`src/rtl/alu_pkg.sv`:
```
// rtl/alu_pkg.sv - shared ALU function codes and multiply sequencer state encoding
//
// Purpose: common definitions for blocks that drive the shared execute-stage ALU.
// Ports:   none (package).

package alu_pkg;

  // Default datapath width of the shared ALU.
  localparam int ALU_W = 16;

  // ALU function codes.
  localparam logic [2:0] ALU_ADD = 3'b000;
  localparam logic [2:0] ALU_SLL = 3'b101;
  localparam logic [2:0] ALU_SRL = 3'b110;
  localparam logic [2:0] ALU_SRA = 3'b111;

  // Multiply sequencer states.
  typedef enum logic [1:0] {
    IDLE  = 2'b00,
    ADD   = 2'b01,
    SHIFT = 2'b10,
    DONE  = 2'b11
  } mul_state_e;

endpackage

```
`src/rtl/mul_sequencer.sv`:
```
// rtl/mul_sequencer.sv - shift-and-add multiply controller that borrows the shared ALU
//
// Purpose: computes the low WIDTH bits of op_a * op_b by stepping the shared ALU
//          through ADD (accumulate) and SLL (shift multiplicand) operations.
// Config:  `define MUL_EARLY_TERM_EN to stop as soon as no multiplier bits remain.
// Ports:
//   clk, rst            clock and synchronous active-high reset
//   start, op_a, op_b   request and operands, accepted only in IDLE
//   busy, done          busy in ADD/SHIFT, done pulses for one cycle in DONE
//   result, res_zr,     registered low product and its zero / negative flags
//   res_neg
//   alu_req             high while the controller owns the ALU (equals busy)
//   alu_src0/src1/func/ ALU operand and function drive
//   alu_shamt
//   alu_dst             combinational ALU result for the current drive

module mul_sequencer
  import alu_pkg::*;
#(
  parameter int WIDTH = ALU_W,
  parameter int CNT_W = 4
) (
  input  logic             clk,
  input  logic             rst,
  input  logic             start,
  input  logic [WIDTH-1:0] op_a,
  input  logic [WIDTH-1:0] op_b,
  output logic             busy,
  output logic             done,
  output logic [WIDTH-1:0] result,
  output logic             res_zr,
  output logic             res_neg,
  output logic             alu_req,
  output logic [WIDTH-1:0] alu_src0,
  output logic [WIDTH-1:0] alu_src1,
  output logic [2:0]       alu_func,
  output logic [3:0]       alu_shamt,
  input  logic [WIDTH-1:0] alu_dst
);

  mul_state_e       state_q, state_d;
  logic [WIDTH-1:0] acc_q, acc_d;
  logic [WIDTH-1:0] mcand_q, mcand_d;
  logic [WIDTH-1:0] mplier_q, mplier_d;
  logic [CNT_W-1:0] cnt_q, cnt_d;
  logic [WIDTH-1:0] result_q, result_d;
  logic             res_zr_q, res_zr_d;
  logic             res_neg_q, res_neg_d;
  logic [WIDTH-1:0] final_val;

  always_ff @(posedge clk) begin
    if (rst) begin
      state_q   <= IDLE;
      acc_q     <= '0;
      mcand_q   <= '0;
      mplier_q  <= '0;
      cnt_q     <= '0;
      result_q  <= '0;
      res_zr_q  <= 1'b1;
      res_neg_q <= 1'b0;
    end else begin
      state_q   <= state_d;
      acc_q     <= acc_d;
      mcand_q   <= mcand_d;
      mplier_q  <= mplier_d;
      cnt_q     <= cnt_d;
      result_q  <= result_d;
      res_zr_q  <= res_zr_d;
      res_neg_q <= res_neg_d;
    end
  end

  always_comb begin
    state_d   = state_q;
    acc_d     = acc_q;
    mcand_d   = mcand_q;
    mplier_d  = mplier_q;
    cnt_d     = cnt_q;
    result_d  = result_q;
    res_zr_d  = res_zr_q;
    res_neg_d = res_neg_q;
    alu_src0  = '0;
    alu_src1  = '0;
    alu_func  = 3'b000;
    alu_shamt = 4'd0;

    unique case (state_q)
      IDLE: begin
        if (start) begin
          acc_d    = '0;
          mcand_d  = op_a;
          mplier_d = op_b;
          cnt_d    = '0;
`ifdef MUL_EARLY_TERM_EN
          if (op_b == '0) state_d = DONE;
          else            state_d = op_b[0] ? ADD : SHIFT;
`else
          state_d = op_b[0] ? ADD : SHIFT;
`endif
        end
      end
      ADD: begin
        alu_src0  = acc_q;
        alu_src1  = mcand_q;
        alu_func  = ALU_ADD;
        alu_shamt = 4'd0;
        acc_d     = alu_dst;
        state_d   = SHIFT;
      end
      SHIFT: begin
        alu_src0  = mcand_q;
        alu_src1  = '0;
        alu_func  = ALU_SLL;
        alu_shamt = 4'd1;
        mcand_d   = alu_dst;
        mplier_d  = mplier_q >> 1;
        cnt_d     = cnt_q + CNT_W'(1);
        // mplier_q[1] is the multiplier bit that becomes current after this shift.
        if (cnt_q == CNT_W'(WIDTH - 1)) begin
          state_d = DONE;
`ifdef MUL_EARLY_TERM_EN
        end else if ((mplier_q >> 1) == '0) begin
          state_d = DONE;
`endif
        end else begin
          state_d = mplier_q[1] ? ADD : SHIFT;
        end
      end
      DONE: begin
        state_d = IDLE;
      end
      default: state_d = IDLE;
    endcase

    // Result and flags load on entry to DONE so they are valid alongside done.
    // Entry straight from IDLE (zero multiplier) has an empty accumulator.
    final_val = (state_q == IDLE) ? '0 : acc_q;
    if (state_d == DONE && state_q != DONE) begin
      result_d  = final_val;
      res_zr_d  = (final_val == '0);
      res_neg_d = final_val[WIDTH-1];
    end
  end

  assign busy    = (state_q == ADD) || (state_q == SHIFT);
  assign done    = (state_q == DONE);
  assign alu_req = busy;
  assign result  = result_q;
  assign res_zr  = res_zr_q;
  assign res_neg = res_neg_q;

endmodule

```
`config.mk`:
```
export PLATFORM = ihp-sg13g2
export DESIGN_NAME = mul_sequencer
export DESIGN_NICKNAME = d
export VERILOG_FILES = /design/src/rtl/alu_pkg.sv /design/src/rtl/mul_sequencer.sv
export SDC_FILE = /design/constraint.sdc
export NUM_CORES = 1
export LEC_CHECK = 0
export BUFFER_PORTS_ARGS = -buffer_cell sg13g2_buf_2
export CAP_MARGIN = 25
export CELL_PAD_IN_SITES_DETAIL_PLACEMENT = 1
export CELL_PAD_IN_SITES_GLOBAL_PLACEMENT = 1
export CORE_ASPECT_RATIO = 1.5
export CORE_MARGIN = 20
export CORE_UTILIZATION = 41
export CTS_CLUSTER_DIAMETER = 120
export DETAILED_ROUTE_END_ITERATION = 7
export PLACE_DENSITY_LB_ADDON = 0.15
export SYNTH_ARGS = -nofsm -noshare
export SYNTH_HDL_FRONTEND = slang
export SYNTH_SLANG_ARGS = --single-unit
```
`constraint.sdc`:
```
create_clock -name clk -period 1.2 [get_ports clk]
set_input_delay 0.12 -clock clk [delete_from_list [all_inputs] [get_ports clk]]
set_output_delay 0.12 -clock clk [all_outputs]
set_load 0.02 [all_outputs]
```
==> qor.json, run 1 <==
{
  "status": "finished with violations",
  "violated_checks": "max-fanout violations, negative setup slack",
  "synth_cells": 414,
  "setup.reg_to_reg.worst_slack_ns": 0.07,
  "p_sw_mw": 1.42,
  "mappedNetlistArea_um2": 6640,
  "drt-pass1-iter-count": 4,
  "dieHeight_um": 196,
  "clock_sinks": 70,
  "leading_area_contributor_after_synthesis": "sg13g2_dfrbpq_1",
  "tritoncts": "done",
  "crit_arrival_ns": 1.12,
  "ir_worst_vdd_uv": 7490,
  "sw_frac_of_total_pct": 19.5,
  "hp-class": "in2reg",
  "r2r.worst_path.cells": 7,
  "dieWidth_um": 144,
  "place_area_um2": 8150,
  "layout-drive-gt1-share_pct": 26.3,
  "antenna_found_initial": 0,
  "floorplan.rows": 40,
  "static-leakage-power_nw": 393,
  "pwr-share-seq_pct": 47.4,
  "clockPowerShare_pct": 39.1,
  "setup_viol_count_final": 4,
  "fin_ws_ns": -0.0419,
  "synth_xor_xnor_area_share_pct": 0.219,
  "detail-route-antenna-nets": 0,
  "fin_worst_skew_ns": 0.00468,
  "worst_setup_path_start_kind": "register",
  "drv_fanout": 1,
  "clockRootBuffer": "sg13g2_buf_8",
  "crit_path_start": "state_q[0]",
  "timing.critical_path.to": "alu_src0[13]",
  "synth_compound_area_share_pct": 9.40,
  "drt-total-wl_mm": 18.2,
  "syn2layout_area_growth_pct": 45.3,
  "finalMaxSlewViolations": 0,
  "seq_area_frac_synth_pct": 51.6,
  "finalCoreUtilization_pct": 61.6,
  "fillCellCount": 1026,
  "final_design_area_no_fill_um2": 9650,
  "metal3WireLength_mm": 6.47,
  "detailroute.via_count": 3584,
  "globalRoute.totalOverflow": 0,
  "path_max_fanout": 6,
  "grt_pass1_wl_mm": 26.6,
  "postCtsHoldBufs": 0,
  "post_drt_wl_per_cell_um": 28.5,
  "critPathCaptureType": "output port",
  "critPathRequiredTime_ns": 1.08,
  "detail_route.wirelength.metal2_mm": 10.8,
  "htree_num_levels": 4,
  "leading_cell_types_in_the_layout_fill_and_taps_excluded": "sg13g2_buf_2 (102), sg13g2_nor2_1 (81), sg13g2_tiehi (70)",
  "synth-seq-cells": 70,
  "pin_count": 111,
  "p_per_area_nw_per_um2": 754,
  "fp.coreArea_um2": 15700,
  "setup_slack_at_placement_ns": 0.00255,
  "tap-cell-count": 0,
  "fin_crit_sh_pct": 103,
  "crit_type": "reg2out",
  "drt_iter0_markers": 275,
  "first_global_vias": 3690,
  "diodes": 0,
  "yosys.area.top_type_share_pct": 51.6,
  "clkTransAtPathRegs_ns": 0.03,
  "avgViaCountPerCell": 5.61,
  "yosysUniqueCellTypes": 27,
  "gp_routability_congestion": 0.526,
  "p_int_mw": 5.86,
  "rsz0062_at_grt": "true",
  "share_of_cell_area_taken_by_muxes_after_synthesis_pct": 8.19,
  "tritoncts_buffer_count": 17,
  "max_cap_viol_count": 0,
  "syn_area_per_cell_um2": 16.0,
  "rr_endpoint": "mplier_q[10]",
  "routed-wl-metal4_um": 874,
  "dp_hpwl_mm": 13.8,
  "drcViolationCount": 0,
  "initial_utilization_pct": 42.4,
  "netlist_top_cells_area": "sg13g2_dfrbpq_1 (52%), sg13g2_nor2_1 (9.0%), sg13g2_mux2_1 (8.2%)",
  "clkLatencyLatePin_ns": 0.29,
  "finalCriticalPeriod_ns": 1.24,
  "grt_max_degree": 17,
  "timing_worst_slew_pin_value_ns": 0.215,
  "power_frac_comb_pct": 13.4,
  "place.port_buffers": 106,
  "worst_r2r_start": "state_q[0]",
  "clock_tree.buffer_depth": 2,
  "final_hold_viol_count": 0,
  "global_route.usage.total_pct": 8.64,
  "floorplan.die_area_um2": 28200,
  "synthesis.yosys.warnings": 1,
  "design.final.nets": 682,
  "fmax_ghz": 0.805,
  "tns_ns": -0.0628,
  "maxSlewHeadroom_pct": 91.4,
  "yosys.area_share.simple_pct": 22.7,
  "combinational_family_with_the_most_area_after_synthesis": "simple AND/OR/NAND/NOR gates",
  "most_common_cell_after_layout_fill_and_taps_aside": "sg13g2_buf_2",
  "total_power_mw": 7.28
}
worst min-delay path by stage:
stage / from / end / slack, ns / cells past startpoint
final: alu_dst[8] / acc_q[8] / 0.04 / 3
after global routing: alu_dst[8] / acc_q[8] / 0.03 / 3
after CTS: alu_dst[8] / acc_q[8] / 0.02 / 3
after detailed placement: result[14] / result[14] / 0.29 / 2
after global placement: result[10] / result[10] / 0.28 / 2
after floorplan: start / mplier_q[15] / 0.23 / 2
layer usage:
layer | up-vias | share of wire [%] | track usage (%)
Metal1 | 1823 | - | -
Metal2 | 1658 | 60 | 24.2
Metal3 | 103 | 36 | 11.1
Metal4 | 0 | 4.8 | 0.477
Metal5 | - | 0 | 0
synthesized netlist by cell type (all sizes together):
cell type / number
nand3: 18
nand3b: 1
inv: 20
a21oi: 24
a22oi: 33
o21ai: 4
buf: 45
nor2b: 2
and3: 2
mux2: 30
xnor2: 1
tiehi: 1
nor3: 32
and2: 17
dfrbpq: 70
nand4: 1
or2: 3
a21o: 1
nor4: 5
nand2b: 2
nand2: 19
tielo: 1
nor2: 82
logic make-up after synthesis:
group           after synthesis
simple gates                184
buf+inv                      65
compound gates               62
other cells                   2
mux                          30
xor+xnor                      1
flops                        70
state kept, by name, indices dropped and copies added (netlist names):
signal	flops
res_zr	1
mcand_q	16
result	16
acc_q	16
state_q	2
mplier_q	15
cnt_q	4
power by group through the flow:
stage                     Clock (mW)  Combinational (mW)  Sequential [mW]
after detailed placement           0               0.787             3.48
after global routing            2.98                1.07             3.46
after floorplan                    0               0.532             3.44
final                           2.85               0.979             3.45
after global placement             0               0.761             3.47
after CTS                       2.89               0.875             3.45
cell type report:
cell class              count  area (um^2)  area share [%]
repair buffers            171         2050            21.2
multi-input cells         277         2710            28.1
inverters                  20          120            1.24
tie cells                  74          537            5.56
clock buffers              17          749            7.76
clock inverters            10         54.4           0.564
flip-flops and latches     70         3430            35.6
per-stage QoR:
| step | hold slack [ns] | cells |
|---|---|---|
| finish | 0.0404 | 639 |
| global route | 0.0300 | 639 |
| CTS | 0.0179 | 634 |
| detailed placement | 0.287 | 599 |
| global placement | 0.283 | 599 |
| floorplan | 0.234 | 486 |
repair_timing:
item | 4_1_cts | 5_1_grt
setup endpoints to repair | 45 | 77
setup buffers | 8 | 5
pin swaps | 3 | 3
resized for setup | 36 | 35
endpoints found under the hold margin | 0 | 0
critical path: stages, from the launching register on:
cell and delay (ns):
sg13g2_dfrbpq_2 0.19, sg13g2_nor2b_2 0.18, sg13g2_buf_8 0.14, sg13g2_buf_16 0.08, sg13g2_a22oi_1 0.08, sg13g2_inv_1 0.08, sg13g2_buf_8 0.09
Power figures use the tool's default switching activity.
==> run 2, diff against run 1 <==
Settings changed: SKIP_CTS_REPAIR_TIMING set to 1.
==> run 2 against run 1 <==
- the run still ends with max-fanout violations, negative setup slack unresolved
- global-route usage is 0.37 points lower
- core utilization is 1.1 points lower
- via count shrank 2.7%
- non-clock buffer count did not move
- clock power is essentially flat
- first-iteration DRC count down 23%
- cell count unchanged
- register-to-register slack lost 0.02 ns
==> qor.json, run 2 (synthesis gave the netlist of run 1 again) <==
{
  "design.final.nets": {"value": 682, "change": "unchanged"},
  "rsz0062_at_grt": {"value": "true", "change": "unchanged"},
  "holdCritStartpoint": {"value": "rst", "change": "was alu_dst[8]"},
  "crit_arrival": {"value": 1.09, "unit": "ns", "change": "was 1.12 ns"},
  "metal3WireLength": {"value": 6.35, "unit": "mm", "change": "was 6.47 mm"},
  "global_route.usage.total": {"value": 8.27, "unit": "%", "change": "was 8.64%"},
  "p_per_area": {"value": 762, "unit": "nW/um^2", "change": "was 754 nW/um^2"},
  "drv_fanout": {"value": 1, "change": "unchanged"},
  "fin_ws": {"value": -0.00541, "unit": "ns", "change": "was -0.0419 ns"},
  "layout-drive-gt1-share": {"value": 23.9, "unit": "%", "change": "was 26.3%"},
  "ir_worst_vdd": {"value": 8310, "unit": "uV", "change": "was 7490 uV"},
  "finalMaxSlewViolations": {"value": 0, "change": "unchanged"},
  "floorplan.rows": {"value": 40, "change": "unchanged"},
  "syn2layout_area_growth": {"value": 42.8, "unit": "%", "change": "was 45.3%"},
  "setup_viol_count_final": {"value": 2, "change": "was 4"},
  "fp.coreArea": {"value": 15700, "unit": "um^2", "change": "unchanged"},
  "grt_max_degree": {"value": 17, "change": "unchanged"},
  "crit_path_start": {"value": "state_q[0]", "change": "unchanged"},
  "tap-cell-count": {"value": 0, "change": "unchanged"},
  "grt_pass1_wl": {"value": 25.5, "unit": "mm", "change": "was 26.6 mm"},
  "worst_setup_path_start_kind": {"value": "register", "change": "unchanged"},
  "worstPathCellList": {"value": "nor2b_2, buf_8, buf_16, a22oi_1, inv_1, buf_8", "change": "unchanged"},
  "fin_crit_sh": {"value": 100, "unit": "%", "change": "was 103%"},
  "final_hold_viol_count": {"value": 0, "change": "unchanged"},
  "cp_slowest_stage_delay": {"value": 0.19, "unit": "ns", "change": "about the same"},
  "static-leakage-power": {"value": 392, "unit": "nW", "change": "was 393 nW"},
  "dieWidth": {"value": 144, "unit": "um", "change": "unchanged"},
  "critPathCaptureType": {"value": "output port", "change": "unchanged"},
  "total_power": {"value": 7.23, "unit": "mW", "change": "was 7.28 mW"},
  "path_common_cell": {"value": "sg13g2_buf_8", "change": "unchanged"},
  "drcViolationCount": {"value": 0, "change": "unchanged"},
  "violated_checks": {"value": "max-fanout violations, negative setup slack", "change": "unchanged"},
  "first_global_vias": {"value": 3619, "change": "was 3690"},
  "dr.max_layer_used": {"value": "Metal4", "change": "unchanged"},
  "maxSlewHeadroom": {"value": 88.6, "unit": "%", "change": "was 91.4%"},
  "finalCriticalPeriod": {"value": 1.21, "unit": "ns", "change": "was 1.24 ns"},
  "detailroute.via_count": {"value": 3489, "change": "was 3584"},
  "diodes": {"value": 0, "change": "unchanged"},
  "pin_count": {"value": 111, "change": "unchanged"},
  "hp-class": {"value": "in2reg", "change": "unchanged"},
  "critical_path.n_buffers_inverters": {"value": 4, "change": "unchanged"},
  "drt-pass1-iter-count": {"value": 4, "change": "unchanged"},
  "dieHeight": {"value": 196, "unit": "um", "change": "unchanged"},
  "avgViaCountPerCell": {"value": 5.46, "change": "was 5.61"},
  "path_max_fanout": {"value": 6, "change": "unchanged"},
  "fmax": {"value": 0.830, "unit": "GHz", "change": "was 0.805 GHz"},
  "timing_worst_slew_pin_value": {"value": 0.286, "unit": "ns", "change": "was 0.215 ns"},
  "tns": {"value": -0.0107, "unit": "ns", "change": "was -0.0628 ns"},
  "worst_r2r_start": {"value": "state_q[0]", "change": "unchanged"},
  "post_drt_wl_per_cell": {"value": 27.2, "unit": "um", "change": "was 28.5 um"},
  "place.port_buffers": {"value": 106, "change": "unchanged"},
  "dp_hpwl": {"value": 13.8, "unit": "mm", "change": "unchanged"},
  "clock_sinks": {"value": 70, "change": "unchanged"},
  "tritoncts_buffer_count": {"value": 17, "change": "unchanged"},
  "clkLatencyLatePin": {"value": 0.30, "unit": "ns", "change": "was 0.29 ns"},
  "clockRootBuffer": {"value": "sg13g2_buf_8", "change": "unchanged"},
  "tritoncts": {"value": "done", "change": "unchanged"},
  "floorplan.die_area": {"value": 28200, "unit": "um^2", "change": "unchanged"},
  "leading_cell_types_in_the_layout_fill_and_taps_excluded": {"value": "sg13g2_buf_2 (100), sg13g2_nor2_1 (81), sg13g2_tiehi (70)", "change": "was sg13g2_buf_2 (102), sg13g2_nor2_1 (81), sg13g2_tiehi (70)"},
  "antenna_found_initial": {"value": 0, "change": "unchanged"},
  "status": {"value": "finished with violations", "change": "unchanged"},
  "htree_num_levels": {"value": 4, "change": "unchanged"},
  "family_with_the_most_delay_on_the_worst_path": {"value": "buffers and inverters", "change": "unchanged"},
  "initial_utilization": {"value": 42.4, "unit": "%", "change": "unchanged"},
  "clock_tree.buffer_depth": {"value": 2, "change": "unchanged"},
  "critical_path.slowest_cell": {"value": "sg13g2_dfrbpq_2", "change": "unchanged"},
  "clkTransAtPathRegs": {"value": 0.03, "unit": "ns", "change": "about the same"},
  "fin_worst_skew": {"value": 0.00648, "unit": "ns", "change": "was 0.00468 ns"},
  "routed-wl-metal4": {"value": 501, "unit": "um", "change": "was 874 um"},
  "most_common_cell_after_layout_fill_and_taps_aside": {"value": "sg13g2_buf_2", "change": "unchanged"},
  "detail_route.wirelength.metal2": {"value": 10.5, "unit": "mm", "change": "was 10.8 mm"},
  "critPathRequiredTime": {"value": 1.08, "unit": "ns", "change": "about the same"},
  "max_cap_viol_count": {"value": 0, "change": "unchanged"},
  "drt_iter0_markers": {"value": 213, "change": "was 275"},
  "gp_routability_congestion": {"value": 0.526, "change": "unchanged"},
  "crit_type": {"value": "reg2out", "change": "unchanged"},
  "drt-total-wl": {"value": 17.4, "unit": "mm", "change": "was 18.2 mm"},
  "globalRoute.totalOverflow": {"value": 0, "change": "unchanged"},
  "detail-route-antenna-nets": {"value": 0, "change": "unchanged"}
}
run 2: cell types whose count changed in the layout (fill, tap and decap cells not counted), moves of 2 or more:
cell	previous run	this run
sg13g2_buf_1	34	44
sg13g2_buf_8	28	21
sg13g2_inv_1	26	29
sg13g2_inv_2	3	0
sg13g2_buf_2	102	100
run 2: metrics by stage:
stage          worst slack (ns)  util [%]  hold slack (ns)  instance area (um^2)  std cells
6_report               -0.00541      60.5           0.0359                  9490        639
5_1_grt                 -0.0951      60.5           0.0293                  9490        639
4_1_cts                  -0.281      57.1           0.0179                  8950        626
3_5_place_dp            0.00255      52.0            0.287                  8150        599
3_3_place_gp             0.0737      52.0            0.283                  8150        599
2_1_floorplan             0.101         -            0.234                  7170        486
run 2: path summary, 6_finish.rpt:
path                      end  slack, ns  cells past startpoint
setup / recovery  alu_src0[4]     -0.005                      6
hold / removal       cnt_q[1]       0.04                      2
setup reg to reg  mcand_q[12]       0.05                      6
hold reg to reg    result[14]       0.29                      2
run 2: metal layers:
metal | track usage [%] | vias up
Metal2 | 23.0 | 1605
Metal1 | - | 1821
Metal4 | 0.382 | 0
Metal5 | 0 | -
Metal3 | 10.8 | 63
run 2: worst reg2reg max path: stages (launching register included):
cell and delay, ns:
sg13g2_dfrbpq_2 0.19, sg13g2_nand2b_2 0.10, sg13g2_buf_2 0.12, sg13g2_buf_1 0.24, sg13g2_mux2_1 0.23, sg13g2_nor2_1 0.08
sg13g2_nor3_1 0.06
run 2: area by class of cell:
| cell class | instances | area [um^2] |
|---|---|---|
| fill | 1059 | 6190 |
| multi-input combinational | 277 | 2710 |
| inverter | 20 | 114 |
| clock inverter | 10 | 54.4 |
| sequential | 70 | 3430 |
| tie | 74 | 537 |
| clock buffer | 17 | 749 |
| timing repair buffer | 171 | 1890 |
run 2: where the power goes:
| part | internal [mW] | total, mW | switching [mW] |
|---|---|---|---|
| clock | 2.02 | 2.85 | 0.831 |
| sequential | 3.37 | 3.45 | 0.0842 |
| combinational | 0.446 | 0.936 | 0.490 |
==> run 3, diff against run 2 <==
Settings changed: RECOVER_POWER set to 25.
==> run 3 against run 2 <==
- the flow still finishes with violations (max-fanout violations, negative setup slack)
- non-clock buffer count unchanged
- global-route usage unchanged
- clock skew about the same
- routed wire length fell by 0.37%
==> qor.json, run 3 (synthesis gave the netlist of run 1 again) <==
{
  "fin_worst_skew": {"value": 0.00631, "unit": "ns", "change": "was 0.00648 ns"},
  "floorplan.rows": {"value": 40, "change": "unchanged"},
  "detail-route-antenna-nets": {"value": 0, "change": "unchanged"},
  "globalRoute.totalOverflow": {"value": 0, "change": "unchanged"},
  "most_common_cell_after_layout_fill_and_taps_aside": {"value": "sg13g2_buf_2", "change": "unchanged"},
  "setup_viol_count_final": {"value": 2, "change": "unchanged"},
  "cell_count_post_placement": {"value": 599, "change": "unchanged"},
  "clockRootBuffer": {"value": "sg13g2_buf_8", "change": "unchanged"},
  "critPathRequiredTime": {"value": 1.08, "unit": "ns", "change": "about the same"},
  "hold_ws": {"value": 0.0337, "unit": "ns", "change": "was 0.0359 ns"},
  "detail_route.wirelength.metal2": {"value": 10.5, "unit": "mm", "change": "about the same"},
  "status": {"value": "finished with violations", "change": "unchanged"},
  "violated_checks": {"value": "max-fanout violations, negative setup slack", "change": "unchanged"},
  "drt_iter0_markers": {"value": 221, "change": "was 213"},
  "diodes": {"value": 0, "change": "unchanged"},
  "global_route.usage.total": {"value": 8.27, "unit": "%", "change": "unchanged"},
  "fin_ws": {"value": -0.00223, "unit": "ns", "change": "was -0.00541 ns"},
  "post_drt_wl_per_cell": {"value": 27.1, "unit": "um", "change": "was 27.2 um"},
  "tns": {"value": -0.00296, "unit": "ns", "change": "was -0.0107 ns"},
  "clock_sinks": {"value": 70, "change": "unchanged"},
  "drv_fanout": {"value": 1, "change": "unchanged"},
  "stdcell_count": {"value": 639, "change": "unchanged"},
  "clkLatencyLatePin": {"value": 0.29, "unit": "ns", "change": "was 0.30 ns"},
  "static-leakage-power": {"value": 392, "unit": "nW", "change": "about the same"},
  "clock_tree.buffer_depth": {"value": 2, "change": "unchanged"},
  "final_hold_viol_count": {"value": 0, "change": "unchanged"},
  "first_global_vias": {"value": 3619, "change": "unchanged"},
  "max_cap_viol_count": {"value": 0, "change": "unchanged"},
  "fmax": {"value": 0.832, "unit": "GHz", "change": "was 0.830 GHz"},
  "rsz0062_at_grt": {"value": "true", "change": "unchanged"},
  "finalCriticalPeriod": {"value": 1.20, "unit": "ns", "change": "was 1.21 ns"},
  "p_per_area": {"value": 764, "unit": "nW/um^2", "change": "was 762 nW/um^2"},
  "critical_path.slowest_cell": {"value": "sg13g2_dfrbpq_2", "change": "unchanged"},
  "drt-total-wl": {"value": 17.3, "unit": "mm", "change": "was 17.4 mm"},
  "worstPathCellList": {"value": "nor2b_2, buf_8, buf_16, a22oi_1, inv_1, buf_2", "change": "was nor2b_2, buf_8, buf_16, a22oi_1, inv_1, buf_8"},
  "drcViolationCount": {"value": 0, "change": "unchanged"},
  "setup_slack_at_placement": {"value": 0.00255, "unit": "ns", "change": "unchanged"},
  "hp-class": {"value": "in2reg", "change": "unchanged"},
  "floorplan.die_area": {"value": 28200, "unit": "um^2", "change": "unchanged"},
  "maxSlewHeadroom": {"value": 88.5, "unit": "%", "change": "was 88.6%"},
  "htree_num_levels": {"value": 4, "change": "unchanged"},
  "syn2layout_area_growth": {"value": 42.3, "unit": "%", "change": "was 42.8%"},
  "place.port_buffers": {"value": 106, "change": "unchanged"},
  "worst_setup_path_start_kind": {"value": "register", "change": "unchanged"},
  "dieWidth": {"value": 144, "unit": "um", "change": "unchanged"},
  "routed-wl-metal4": {"value": 603, "unit": "um", "change": "was 501 um"},
  "detailroute.via_count": {"value": 3468, "change": "was 3489"},
  "tritoncts_buffer_count": {"value": 17, "change": "unchanged"},
  "tap-cell-count": {"value": 0, "change": "unchanged"},
  "critPathCaptureType": {"value": "output port", "change": "unchanged"},
  "grt_pass1_wl": {"value": 25.5, "unit": "mm", "change": "unchanged"},
  "fillCellCount": {"value": 1065, "change": "was 1059"},
  "crit_arrival": {"value": 1.08, "unit": "ns", "change": "was 1.09 ns"},
  "gp_routability_congestion": {"value": 0.526, "change": "unchanged"},
  "avgViaCountPerCell": {"value": 5.43, "change": "was 5.46"},
  "pin_count": {"value": 111, "change": "unchanged"},
  "timing_worst_slew_pin_value": {"value": 0.288, "unit": "ns", "change": "was 0.286 ns"},
  "layout-drive-gt1-share": {"value": 21.1, "unit": "%", "change": "was 23.9%"},
  "dp_hpwl": {"value": 13.8, "unit": "mm", "change": "unchanged"},
  "path_max_fanout": {"value": 8, "change": "was 6"},
  "total_power": {"value": 7.23, "unit": "mW", "change": "about the same"},
  "antenna_found_initial": {"value": 0, "change": "unchanged"},
  "dieHeight": {"value": 196, "unit": "um", "change": "unchanged"},
  "crit_type": {"value": "reg2out", "change": "unchanged"},
  "initial_utilization": {"value": 42.4, "unit": "%", "change": "unchanged"},
  "cp_slowest_stage_delay": {"value": 0.19, "unit": "ns", "change": "about the same"},
  "tritoncts": {"value": "done", "change": "unchanged"},
  "drt-pass1-iter-count": {"value": 4, "change": "unchanged"},
  "clkTransAtPathRegs": {"value": 0.03, "unit": "ns", "change": "about the same"},
  "finalMaxSlewViolations": {"value": 0, "change": "unchanged"},
  "fin_crit_sh": {"value": 100, "unit": "%", "change": "about the same"},
  "metal3WireLength": {"value": 6.24, "unit": "mm", "change": "was 6.35 mm"},
  "fp.coreArea": {"value": 15700, "unit": "um^2", "change": "unchanged"},
  "grt_max_degree": {"value": 17, "change": "unchanged"},
  "ir_worst_vdd": {"value": 9070, "unit": "uV", "change": "was 8310 uV"},
  "design.final.nets": {"value": 682, "change": "unchanged"},
  "leading_cell_types_in_the_layout_fill_and_taps_excluded": {"value": "sg13g2_buf_2 (82), sg13g2_nor2_1 (81), sg13g2_tiehi (70)", "change": "was sg13g2_buf_2 (100), sg13g2_nor2_1 (81), sg13g2_tiehi (70)"}
}
==> run 3: path summary, 6_finish.rpt <==
path	cells after the start	to	start	slack [ns]
max	6	alu_src0[14]	state_q[0]	-0.002
max reg2reg	6	mcand_q[12]	state_q[0]	0.05
min	2	cnt_q[1]	rst	0.03
min reg2reg	2	result[14]	result[14]	0.29
==> run 3: layout make-up <==
class                      instances  area (um^2)  share of cell area (%)
sequential                        70         3430                    36.3
clock buffer                      17          749                    7.92
clock inverter                    10         54.4                   0.576
multi-input combinational        277         2710                    28.6
timing repair buffer             171         1860                    19.7
tie                               74          537                    5.68
inverter                          20          114                    1.21
==> run 3: worst max-delay path: cells and delay by family (launching register included) <==
kind	cells	cell delay [ns]
AO/OA/AOI/OAI	1	0.06
AND/OR/NAND/NOR	1	0.17
flip-flops	1	0.19
buffers and inverters	4	0.36
==> run 3: per-layer routing <==
layer / track usage [%] / part of all wire, %
Metal5: 0 / 0
Metal3: 10.8 / 36
Metal2: 23.0 / 60
Metal4: 0.382 / 3.5
==> run 3: per-stage QoR <==
step / utilization [%] / cell area [um^2]
2_1_floorplan: - / 7170
3_3_place_gp: 52.0 / 8150
3_5_place_dp: 52.0 / 8150
4_1_cts: 57.1 / 8950
5_1_grt: 60.3 / 9460
6_report: 60.3 / 9460
==> run 3: where the power goes <==
part           internal, mW  switching [mW]  total, mW
logic                 0.446           0.488      0.935
registers              3.37          0.0843       3.45
clock network          2.02           0.824       2.84
total                  5.83            1.40       7.23
